==> src/rtl/vga_fetch_pkg.sv <==
// Shared constants for the display prefetch path.
// Holds the frame geometry and the arbiter read-queue length that the fetch
// stage defaults to, plus the default pixel width and prefetch depth.
package vga_fetch_pkg;

  // Displayed frame geometry.
  localparam int unsigned IMAGE_WIDTH        = 640;
  localparam int unsigned IMAGE_HEIGHT       = 480;

  // Arbiter read queue length; a read returns this many cycles after accept.
  localparam int unsigned ARB_READ_QUEUE_LEN = 3;

  // Default arbiter pixel width and prefetch buffer depth.
  localparam int unsigned DEF_PIXEL_WIDTH    = 24;
  localparam int unsigned DEF_FIFO_DEPTH     = 8;

endpackage

==> src/rtl/vga_fetch_sync_fifo.sv <==
// Synchronous FIFO with registered pop data and a synchronous clear.
// Ports:
//   clock, reset         : clock, async active-high reset
//   clear_i              : drop all contents on the next edge
//   push_i / wdata_i     : write one entry
//   pop_i                : read one entry; data appears on rdata_o next cycle
//   rdata_o              : popped data, 0 in cycles after no pop
//   count_o              : current occupancy
module sync_fifo #(
  parameter int unsigned WIDTH = 24,
  parameter int unsigned DEPTH = 8
) (
  input  logic                         clock,
  input  logic                         reset,
  input  logic                         clear_i,
  input  logic                         push_i,
  input  logic                         pop_i,
  input  logic [WIDTH-1:0]             wdata_i,
  output logic [WIDTH-1:0]             rdata_o,
  output logic [$clog2(DEPTH+1)-1:0]   count_o
);

  localparam int unsigned AW = $clog2(DEPTH);
  localparam int unsigned CW = $clog2(DEPTH+1);

  logic [WIDTH-1:0] mem_q [DEPTH];
  logic [AW-1:0]    wr_ptr_q, wr_ptr_d;
  logic [AW-1:0]    rd_ptr_q, rd_ptr_d;
  logic [CW-1:0]    count_q, count_d;
  logic [WIDTH-1:0] rdata_q, rdata_d;

  // Storage array; no reset needed, occupancy tracking guards reads.
  always_ff @(posedge clock) begin
    if (push_i) mem_q[wr_ptr_q] <= wdata_i;
  end

  // Pointer/occupancy update; a pop coincident with clear still returns old data.
  always_comb begin
    wr_ptr_d = wr_ptr_q;
    rd_ptr_d = rd_ptr_q;
    count_d  = count_q;
    rdata_d  = pop_i ? mem_q[rd_ptr_q] : '0;
    if (push_i) wr_ptr_d = wr_ptr_q + AW'(1);
    if (pop_i)  rd_ptr_d = rd_ptr_q + AW'(1);
    case ({push_i, pop_i})
      2'b10:   count_d = count_q + CW'(1);
      2'b01:   count_d = count_q - CW'(1);
      default: count_d = count_q;
    endcase
    if (clear_i) begin
      wr_ptr_d = '0;
      rd_ptr_d = '0;
      count_d  = '0;
    end
  end

  always_ff @(posedge clock or posedge reset) begin
    if (reset) begin
      wr_ptr_q <= '0;
      rd_ptr_q <= '0;
      count_q  <= '0;
      rdata_q  <= '0;
    end else begin
      wr_ptr_q <= wr_ptr_d;
      rd_ptr_q <= rd_ptr_d;
      count_q  <= count_d;
      rdata_q  <= rdata_d;
    end
  end

  assign rdata_o = rdata_q;
  assign count_o = count_q;

  // The producer throttles itself, so a push into a full FIFO is a design bug.
  a_no_overflow: assert property (@(posedge clock) disable iff (reset)
    !(push_i && !pop_i && (count_q == CW'(DEPTH))));
  a_no_underrun: assert property (@(posedge clock) disable iff (reset)
    !(pop_i && (count_q == '0)));

endmodule

==> src/rtl/vga_fetch.sv <==
// Display-side pixel prefetch between the SRAM arbiter and VGA timing.
// Issues sequential reads via vga_flag/done_vga, tracks the fixed read
// latency with a valid shift register, buffers returns in a FIFO and hands
// one pixel per pixel_req back with one cycle of latency.
// Ports:
//   clock, reset   : clock, async active-high reset
//   frame_flag     : start-of-frame pulse, flushes and restarts fetching
//   pixel_req      : display consumes one pixel this cycle
//   vga_flag       : read request to the arbiter (combinational)
//   done_vga       : arbiter accepted the request this cycle
//   vga_pixel      : read data returning from the arbiter
//   pix_out        : pixel to the display (registered)
//   pix_valid      : pix_out carries FIFO data (registered)
//   underflow      : sticky, pixel_req seen with an empty FIFO this frame
module vga_fetch
  import vga_fetch_pkg::*;
#(
  parameter int unsigned PIXEL_WIDTH  = DEF_PIXEL_WIDTH,
  parameter int unsigned FIFO_DEPTH   = DEF_FIFO_DEPTH,
  parameter int unsigned READ_LATENCY = ARB_READ_QUEUE_LEN,
  parameter int unsigned FRAME_PIXELS = IMAGE_WIDTH * IMAGE_HEIGHT
) (
  input  logic                   clock,
  input  logic                   reset,
  input  logic                   frame_flag,
  input  logic                   pixel_req,
  output logic                   vga_flag,
  input  logic                   done_vga,
  input  logic [PIXEL_WIDTH-1:0] vga_pixel,
  output logic [PIXEL_WIDTH-1:0] pix_out,
  output logic                   pix_valid,
  output logic                   underflow
);

  localparam int unsigned RCW = $clog2(FRAME_PIXELS + 1);
  localparam int unsigned CW  = $clog2(FIFO_DEPTH + 1);
  localparam int unsigned SW  = CW + 1;

  logic [RCW-1:0]          req_cnt_q, req_cnt_d;
  logic [CW-1:0]           inflight_q, inflight_d;
  logic [READ_LATENCY-1:0] ret_q, ret_d;
  logic                    pix_valid_q, pix_valid_d;
  logic                    underflow_q, underflow_d;
  logic [CW-1:0]           count;
  logic [SW-1:0]           level;
  logic                    flushing, accept, push, pop;

  // No request while reset or a frame restart is in progress.
  assign flushing = frame_flag | reset;
  // Buffered plus outstanding reads; one bit wider so the sum cannot wrap.
  assign level    = SW'(count) + SW'(inflight_q);
  assign vga_flag = !flushing && (req_cnt_q < RCW'(FRAME_PIXELS))
                    && (level < SW'(FIFO_DEPTH));
  assign accept   = vga_flag & done_vga;
  assign push     = ret_q[READ_LATENCY-1];
  assign pop      = pixel_req & (count != '0);

  // Counters, return tracking and status; frame_flag overrides everything.
  always_comb begin
    req_cnt_d   = req_cnt_q;
    inflight_d  = inflight_q;
    ret_d       = (ret_q << 1) | READ_LATENCY'(accept);
    pix_valid_d = pop;
    underflow_d = underflow_q;
    if (accept) req_cnt_d = req_cnt_q + RCW'(1);
    case ({accept, push})
      2'b10:   inflight_d = inflight_q + CW'(1);
      2'b01:   inflight_d = inflight_q - CW'(1);
      default: inflight_d = inflight_q;
    endcase
    if (pixel_req && (count == '0)) underflow_d = 1'b1;
    if (frame_flag) begin
      req_cnt_d   = '0;
      inflight_d  = '0;
      ret_d       = '0;
      underflow_d = 1'b0;
    end
  end

  always_ff @(posedge clock or posedge reset) begin
    if (reset) begin
      req_cnt_q   <= '0;
      inflight_q  <= '0;
      ret_q       <= '0;
      pix_valid_q <= 1'b0;
      underflow_q <= 1'b0;
    end else begin
      req_cnt_q   <= req_cnt_d;
      inflight_q  <= inflight_d;
      ret_q       <= ret_d;
      pix_valid_q <= pix_valid_d;
      underflow_q <= underflow_d;
    end
  end

  // Prefetch buffer; its registered pop data is the display pixel.
  sync_fifo #(
    .WIDTH (PIXEL_WIDTH),
    .DEPTH (FIFO_DEPTH)
  ) u_fifo (
    .clock   (clock),
    .reset   (reset),
    .clear_i (frame_flag),
    .push_i  (push),
    .pop_i   (pop),
    .wdata_i (vga_pixel),
    .rdata_o (pix_out),
    .count_o (count)
  );

  assign pix_valid = pix_valid_q;
  assign underflow = underflow_q;

endmodule

==> config.mk <==
export PLATFORM = ihp-sg13g2
export DESIGN_NAME = vga_fetch
export DESIGN_NICKNAME = d
export VERILOG_FILES = /design/src/rtl/vga_fetch_pkg.sv /design/src/rtl/vga_fetch_sync_fifo.sv /design/src/rtl/vga_fetch.sv
export SDC_FILE = /design/constraint.sdc
export NUM_CORES = 1
export LEC_CHECK = 0
export BUFFER_PORTS_ARGS = -buffer_cell sg13g2_buf_1
export CAP_MARGIN = 25
export CORE_MARGIN = 22
export CORE_UTILIZATION = 35
export DETAILED_ROUTE_END_ITERATION = 16
export HOLD_SLACK_MARGIN = 0.05
export SETUP_SLACK_MARGIN = 0.02
export SLEW_MARGIN = 20
export SYNTH_ARGS = -nofsm -noshare
export SYNTH_HDL_FRONTEND = slang
export SYNTH_SLANG_ARGS = --single-unit
==> constraint.sdc <==
create_clock -name clock -period 2 [get_ports clock]
set_clock_uncertainty 0.1 [all_clocks]
set_input_delay 0.4 -clock clock [delete_from_list [all_inputs] [get_ports clock]]
set_output_delay 0.4 -clock clock [all_outputs]
set_load 0.03 [all_outputs]
==> run summary, run 1 <==
Netlist Area Pre-Place: 21,000 µm²
Comb power frac: 10.2%
Starting Density: 35.5%
Crit-path cells: nor2_1, o21ai_1, a221oi_1, buf_1
Top cell type's share of synthesized area: 59.2%
Final RePlAce weighted congestion: 0.485
Core outline area: 59,200 µm²
Post-synth top flop: dfrbpq_1
CTS tree: built
WS Path Type: reg -> out
Compound-gate portion of the synthesized area: 2.67%
Tot Pwr: 12.8 mW
Initial DRC count: 199
Req. time, crit path: 1500 ps
Gr ovfl total: 0
Syn avg cell area: 24.6 µm²
CP max stage cell: a221oi_1
R2r startpoint: u_fifo.count_o[1]$_DFFE_PP0P_
Total of max-cap violations: 0
Reg2Reg Depth: 6
Vias per cell: 5.87
Sink Count: 254
Root Driver: buf_8
Max frequency: 566 MHz
Sw frac: 16.8%
Synth top area cells: dfrbpq_1, mux2_1, mux4_1
Number of buffers added on ports: 55
Clk buf depth: 3
Min-delay src: ret_q[0]$_DFF_PP0_
Final core occ: 41.3%
Die Area: 83,600 µm²
Maximum fanout along the worst path: 8
TritonCTS Buffers: 41
Slew Viols, Final: 0
Max IR drop VDD: 6.77 mV
Clock Pin Slew Worst Setup and Hold Paths: 30 ps
P&R area growth vs syn: 16.3%
RSZ-0062 raised after global routing: no
Clock share of power: 32.1%
Tmin final: 1770 ps
Final nets: 1,170
Max stage delay on crit path: 270 ps
FILL cells: 3,433
Pre-CTS WS: 259 ps
Flop and latch count out of synthesis: 254
Commonest cells in the netlist: dfrbpq_1, mux2_1, buf_1, mux4_1, nand2_1
XOR/XNOR Fraction of Synth Area: 0.966%
HP Class: reg -> reg
R2r setup slk: 440 ps
WHS Path Cells: 1
Critical Path AT: 1270 ps
Placed insts: 1,098
Max-fanout violation count: 0
Final ANT Viol Nets: 0
Hold Slack: 162 ps
Crit end category: primary output
Area leader, netlist: dfrbpq_1
Metal2 WL: 18.0 mm
Metal4 routed WL: 226 µm
H-tree levels: 3
Simple-gate area share of the yosys netlist: 6.95%
# diodes: 0
Net switching power: 2.15 mW
DRC violations left: 0
WL Metal3: 16.1 mm
PostCTS Resize Cnt: 0
Leakage: 2320 nW
Final non-filler cell total: 1,140
Setup WS post-layout: 233 ps
Final worst-path cycle share: 88.4%
Layout cell share with drive strength beyond 1: 5.61%
Number of global-route vias before repair: 7,407
Post-cts hold buffer count: 0
Startpoint Class: flop
FF+latch area: 12,400 µm²
Fin. Hold Viols: 0
First-pass GRT wire length: 52.7 mm
Die Ht: 289 µm
TritonRoute pass-1 iters: 4
Mapped Cells: 856
Area of the multi-input gates: 7720 µm²
Vias: 6,694
I/O Pins: 56
Tightest Pin Transition: 666 ps
Slew margin rel.: 73.4%
Highest Signal Layer: Metal4
Initial antenna violation count: 0
Ys Warns: 1
Drt wl/cell: 30.1 µm
Int Pwr: 10.6 mW
Setup violators final: 0
Largest family of logic cells by synthesized area: multiplexers
Largest net degree at the start of global routing: 9
Rows: 64
WL final: 34.3 mm
PD cells: 521 nW/µm²
Status: completed
Die Span X: 289 µm
Area after detailed placement: 22,800 µm²
Post-synthesis mux area share: 26.1%
Top-count cell post-synth: dfrbpq_1
N_taps: 0
GRT Util Overall: 5.38%
Final instance area: 24,500 µm²
Setup TNS: 0 ps
Yosys cell types: 32
Register share of total power: 57.6%
Clk Latency, worst-skew pair: 290 ps
Post-synthesis sequential area ratio: 59.2%
FF-to-FF End: req_cnt_q[17]$_DFFE_PP0P_
Post-DP HPWL: 24.4 mm
Post-CTS setup repair buffer count: 0
Worst Hold End: ret_q[1]$_DFF_PP0_
[logic make-up after synthesis]
logic type	Yosys count
AOI/OAI and AO/OA	58
buffers and inverters	110
DFF	254
xor gates and xnor gates	14
and+or+nand+nor	169
muxes	250
other	1
[how the worst max path moves through the flow]
stage,start,to,slack [ps]
3_3_place_gp,frame_flag,req_cnt_q[17]$_DFFE_PP0P_,280
3_5_place_dp,frame_flag,req_cnt_q[17]$_DFFE_PP0P_,260
5_1_grt,inflight_q[0]$_DFFE_PP0P_,vga_flag,80
6_report,u_fifo.count_o[1]$_DFFE_PP0P_,vga_flag,230
4_1_cts,u_fifo.count_o[1]$_DFFE_PP0P_,vga_flag,170
2_1_floorplan,reset,inflight_q[0]$_DFFE_PP0P_,200
[power groups by stage]
| stage | logic (mW) | registers [mW] | clock network (mW) |
|---|---|---|---|
| 3_5_place_dp | 1.31 | 7.40 | 0 |
| 6_report | 1.31 | 7.35 | 4.10 |
| 2_1_floorplan | 1.01 | 7.44 | 0 |
| 3_3_place_gp | 1.30 | 7.40 | 0 |
| 4_1_cts | 1.32 | 7.35 | 4.16 |
| 5_1_grt | 1.41 | 7.37 | 4.34 |
[cells in the final DEF (no fill, tap or decap), types with 2 or more instances in the layout]
master | Yosys | layout
or4_1 | 3 | 3
buf_2 | 19 | 15
mux2_1 | 202 | 202
mux4_1 | 48 | 48
tiehi | 1 | 192
and2_1 | 5 | 5
nor3_1 | 2 | 2
dfrbpq_1 | 254 | 254
nand3_1 | 16 | 16
and4_1 | 3 | 3
nand2_1 | 41 | 41
xnor2_1 | 9 | 9
a21oi_1 | 32 | 32
xor2_1 | 5 | 5
nand3b_1 | 2 | 2
or2_1 | 4 | 4
nand2b_1 | 34 | 34
nor2_1 | 37 | 37
nor4_1 | 4 | 4
buf_8 | 2 | 11
buf_4 | 4 | 4
inv_1 | 19 | 19
o21ai_1 | 16 | 16
buf_1 | 66 | 121
a221oi_1 | 2 | 2
nor2b_1 | 7 | 7
a22oi_1 | 2 | 2
a21o_1 | 6 | 6
buf_16 | 0 | 32
nand4_1 | 8 | 8
[worst max-delay path: cells and delay by family, from the launching register on]
family,cells,cell delay [ps]
and+or+nand+nor,1,90
DFF,1,240
buffers and inverters,1,220
AOI/OAI and AO/OA,2,430
[layout make-up]
class                   count  share of cell area (%)
clock buffers              41                    6.80
clock inverters             1                  0.0297
inverters                  19                   0.423
multi-input cells         491                    31.6
flip-flops and latches    254                    50.9
tie cells                 192                    5.70
repair buffers            142                    4.58
[sequential cells by signal, indices dropped and copies added (netlist names)]
signal           flops
u_fifo.rd_ptr_q      3
pix_valid            1
req_cnt_q           19
underflow            1
ret_q                3
u_fifo.rdata_o      24
u_fifo.count_o       4
u_fifo.wr_ptr_q      3
inflight_q           4
u_fifo.mem_q       192
[layer usage]
layer,vias up,track usage (%)
Metal5,-,0
Metal3,44,9.18
Metal2,3007,12.7
Metal1,3643,-
Metal4,0,0
No activity file was read; power rests on OpenSTA's default activity.
==> run 2: changes to the inputs <==
--- a/config.mk
+++ b/config.mk
@@ -11,6 +11,7 @@
 export CORE_UTILIZATION = 35
 export DETAILED_ROUTE_END_ITERATION = 16
 export HOLD_SLACK_MARGIN = 0.05
+export RECOVER_POWER = 25
 export SETUP_SLACK_MARGIN = 0.02
 export SLEW_MARGIN = 20
 export SYNTH_ARGS = -nofsm -noshare
==> run summary, run 2 (synthesis results as in run 1) <==
Setup violators final: 0 (unchanged)
Tightest Pin Transition: 647 ps (-19.5 ps)
Slew Viols, Final: 0 (unchanged)
N_taps: 0 (unchanged)
Slew margin rel.: 74.2% (+0.78 points)
Sink Count: 254 (unchanged)
Largest net degree at the start of global routing: 9 (unchanged)
First-pass GRT wire length: 52.7 mm (unchanged)
Final nets: 1,170 (unchanged)
PD cells: 522 nW/µm² (about the same)
Commonest non-fill, non-tap cell in the layout: dfrbpq_1
WS Path Type: reg -> out
Critical Path AT: 1260 ps (about the same)
DRC violations left: 0 (unchanged)
Worst Hold End: ret_q[1]$_DFF_PP0_
PostCTS Resize Cnt: 0 (unchanged)
Startpoint Class: flop
Area of the multi-input gates: 7720 µm² (unchanged)
Clock Pin Slew Worst Setup and Hold Paths: 30 ps (about the same)
Final ANT Viol Nets: 0 (unchanged)
P&R area growth vs syn: 16.3% (about the same)
WHS Path Cells: 1 (unchanged)
Max reg flops: 192 (unchanged)
Initial antenna violation count: 0 (unchanged)
Core outline area: 59,200 µm² (unchanged)
Vias per cell: 5.84 (-0.48%)
GRT Util Overall: 5.38% (unchanged)
Max-fanout violation count: 0 (unchanged)
Rows: 64 (unchanged)
Final RePlAce weighted congestion: 0.485 (unchanged)
Total of max-cap violations: 0 (unchanged)
HP Class: reg -> reg
WL final: 34.2 mm (-0.10%)
Fin. Hold Viols: 0 (unchanged)
Gr ovfl total: 0 (unchanged)
Tmin final: 1760 ps (-2.39 ps)
Reg2Reg Depth: 6 (unchanged)
Worst path top cell family by delay: compound AO/OA/AOI/OAI gates
H-tree levels: 3 (unchanged)
CP max stage cell: a221oi_1
R2r setup slk: 440 ps (about the same)
TritonCTS Buffers: 41 (unchanged)
Drt wl/cell: 30.0 µm (-0.10%)
Setup TNS: 0 ps (unchanged)
Min-delay src: ret_q[0]$_DFF_PP0_
Post-CTS setup repair buffer count: 0 (unchanged)
Status: completed
# diodes: 0 (unchanged)
Post-DP HPWL: 24.4 mm (unchanged)
CTS tree: built
TritonRoute pass-1 iters: 4 (unchanged)
Clk buf depth: 3 (unchanged)
Crit-path cells: nor2_1, o21ai_1, a221oi_1, buf_1
Leakage: 2320 nW (about the same)
Die Span X: 289 µm (unchanged)
Req. time, crit path: 1500 ps (about the same)
Number of buffers added on ports: 55 (unchanged)
Layout cell share with drive strength beyond 1: 5.53% (-0.088 points)
Root Driver: buf_8
Die Area: 83,600 µm² (unchanged)
Vias: 6,662 (-0.48%)
RSZ-0062 raised after global routing: no
Number of global-route vias before repair: 7,407 (unchanged)
Max stage delay on crit path: 270 ps (about the same)
Max IR drop VDD: 6.78 mV (about the same)
Post-cts hold buffer count: 0 (unchanged)
CP Buf/Inv Count: 1 (unchanged)
Max frequency: 567 MHz (+0.14%)
Maximum fanout along the worst path: 8 (unchanged)
Setup WS post-layout: 235 ps (+2.39 ps)
Most frequent cells in the layout: dfrbpq_1, mux2_1, tiehi
Die Ht: 289 µm (unchanged)
Crit end category: primary output
FILL cells: 3,433 (unchanged)
I/O Pins: 56 (unchanged)
Final worst-path cycle share: 88.2% (-0.12 points)
FF+latch area: 12,400 µm² (unchanged)
Pre-CTS WS: 259 ps (unchanged)
Reg with most FFs: u_fifo.mem_q
Clk Latency, worst-skew pair: 300 ps (about the same)
FF-to-FF End: req_cnt_q[17]$_DFFE_PP0P_
R2r startpoint: u_fifo.count_o[1]$_DFFE_PP0P_
Initial DRC count: 205 (+3.0%)
Starting Density: 35.5% (unchanged)
## run 2: cell count changes in the layout (fill, tap and decap cells not counted)
cell,before,now
buf_2,15,14
buf_1,121,122
## run 2: report_power, final
group,switching [mW],internal [mW]
Combinational,0.601,0.704
Clock,1.44,2.65
Sequential,0.105,7.24
## run 2: per-stage QoR
stage                     utilization, %  std cells  power, mW  area, µm²  hold slack (ps)
after floorplan                        -       1047       8.45      22400              146
after global placement              38.5       1098       8.71      22800              158
after detailed placement            38.5       1098       8.72      22800              155
after CTS                           41.3       1140       12.8      24500              161
after global routing                41.3       1140       13.1      24500              176
final                               41.3       1140       12.8      24500              162
## run 2: worst max-delay path by stage
stage	from	to	slack, ps	cells after the start
after floorplan	reset	inflight_q[0]$_DFFE_PP0P_	200	1
after global placement	frame_flag	req_cnt_q[17]$_DFFE_PP0P_	280	7
after detailed placement	frame_flag	req_cnt_q[17]$_DFFE_PP0P_	260	7
after CTS	u_fifo.count_o[1]$_DFFE_PP0P_	vga_flag	170	4
after global routing	inflight_q[0]$_DFFE_PP0P_	vga_flag	80	4
final	u_fifo.count_o[1]$_DFFE_PP0P_	vga_flag	240	4
## run 2: area by class of cell
| type | instances | area share (%) |
|---|---|---|
| Tie cell | 192 | 5.70 |
| Clock buffer | 41 | 6.80 |
| Multi-Input combinational cell | 491 | 31.6 |
| Timing Repair Buffer | 142 | 4.57 |
| Sequential cell | 254 | 50.9 |
| Inverter | 19 | 0.423 |
| Clock inverter | 1 | 0.0297 |
## run 2: worst reg2reg max path: stages, from the launching register on
cell and delay, ps:
dfrbpq_1 240, nor2_1 90, o21ai_1 160, a221oi_1 270
buf_1 220, nand4_1 200, mux2_1 170
## run 2: routing by layer
layer / vias to the layer above / part of all wire (%) / track usage (%) / wire length, µm
Metal5: - / 0 / 0 / 0
Metal4: 0 / 0.35 / 0 / 120
Metal3: 31 / 47 / 9.18 / 16100
Metal2: 2987 / 53 / 12.7 / 18100
Metal1: 3644 / - / - / -
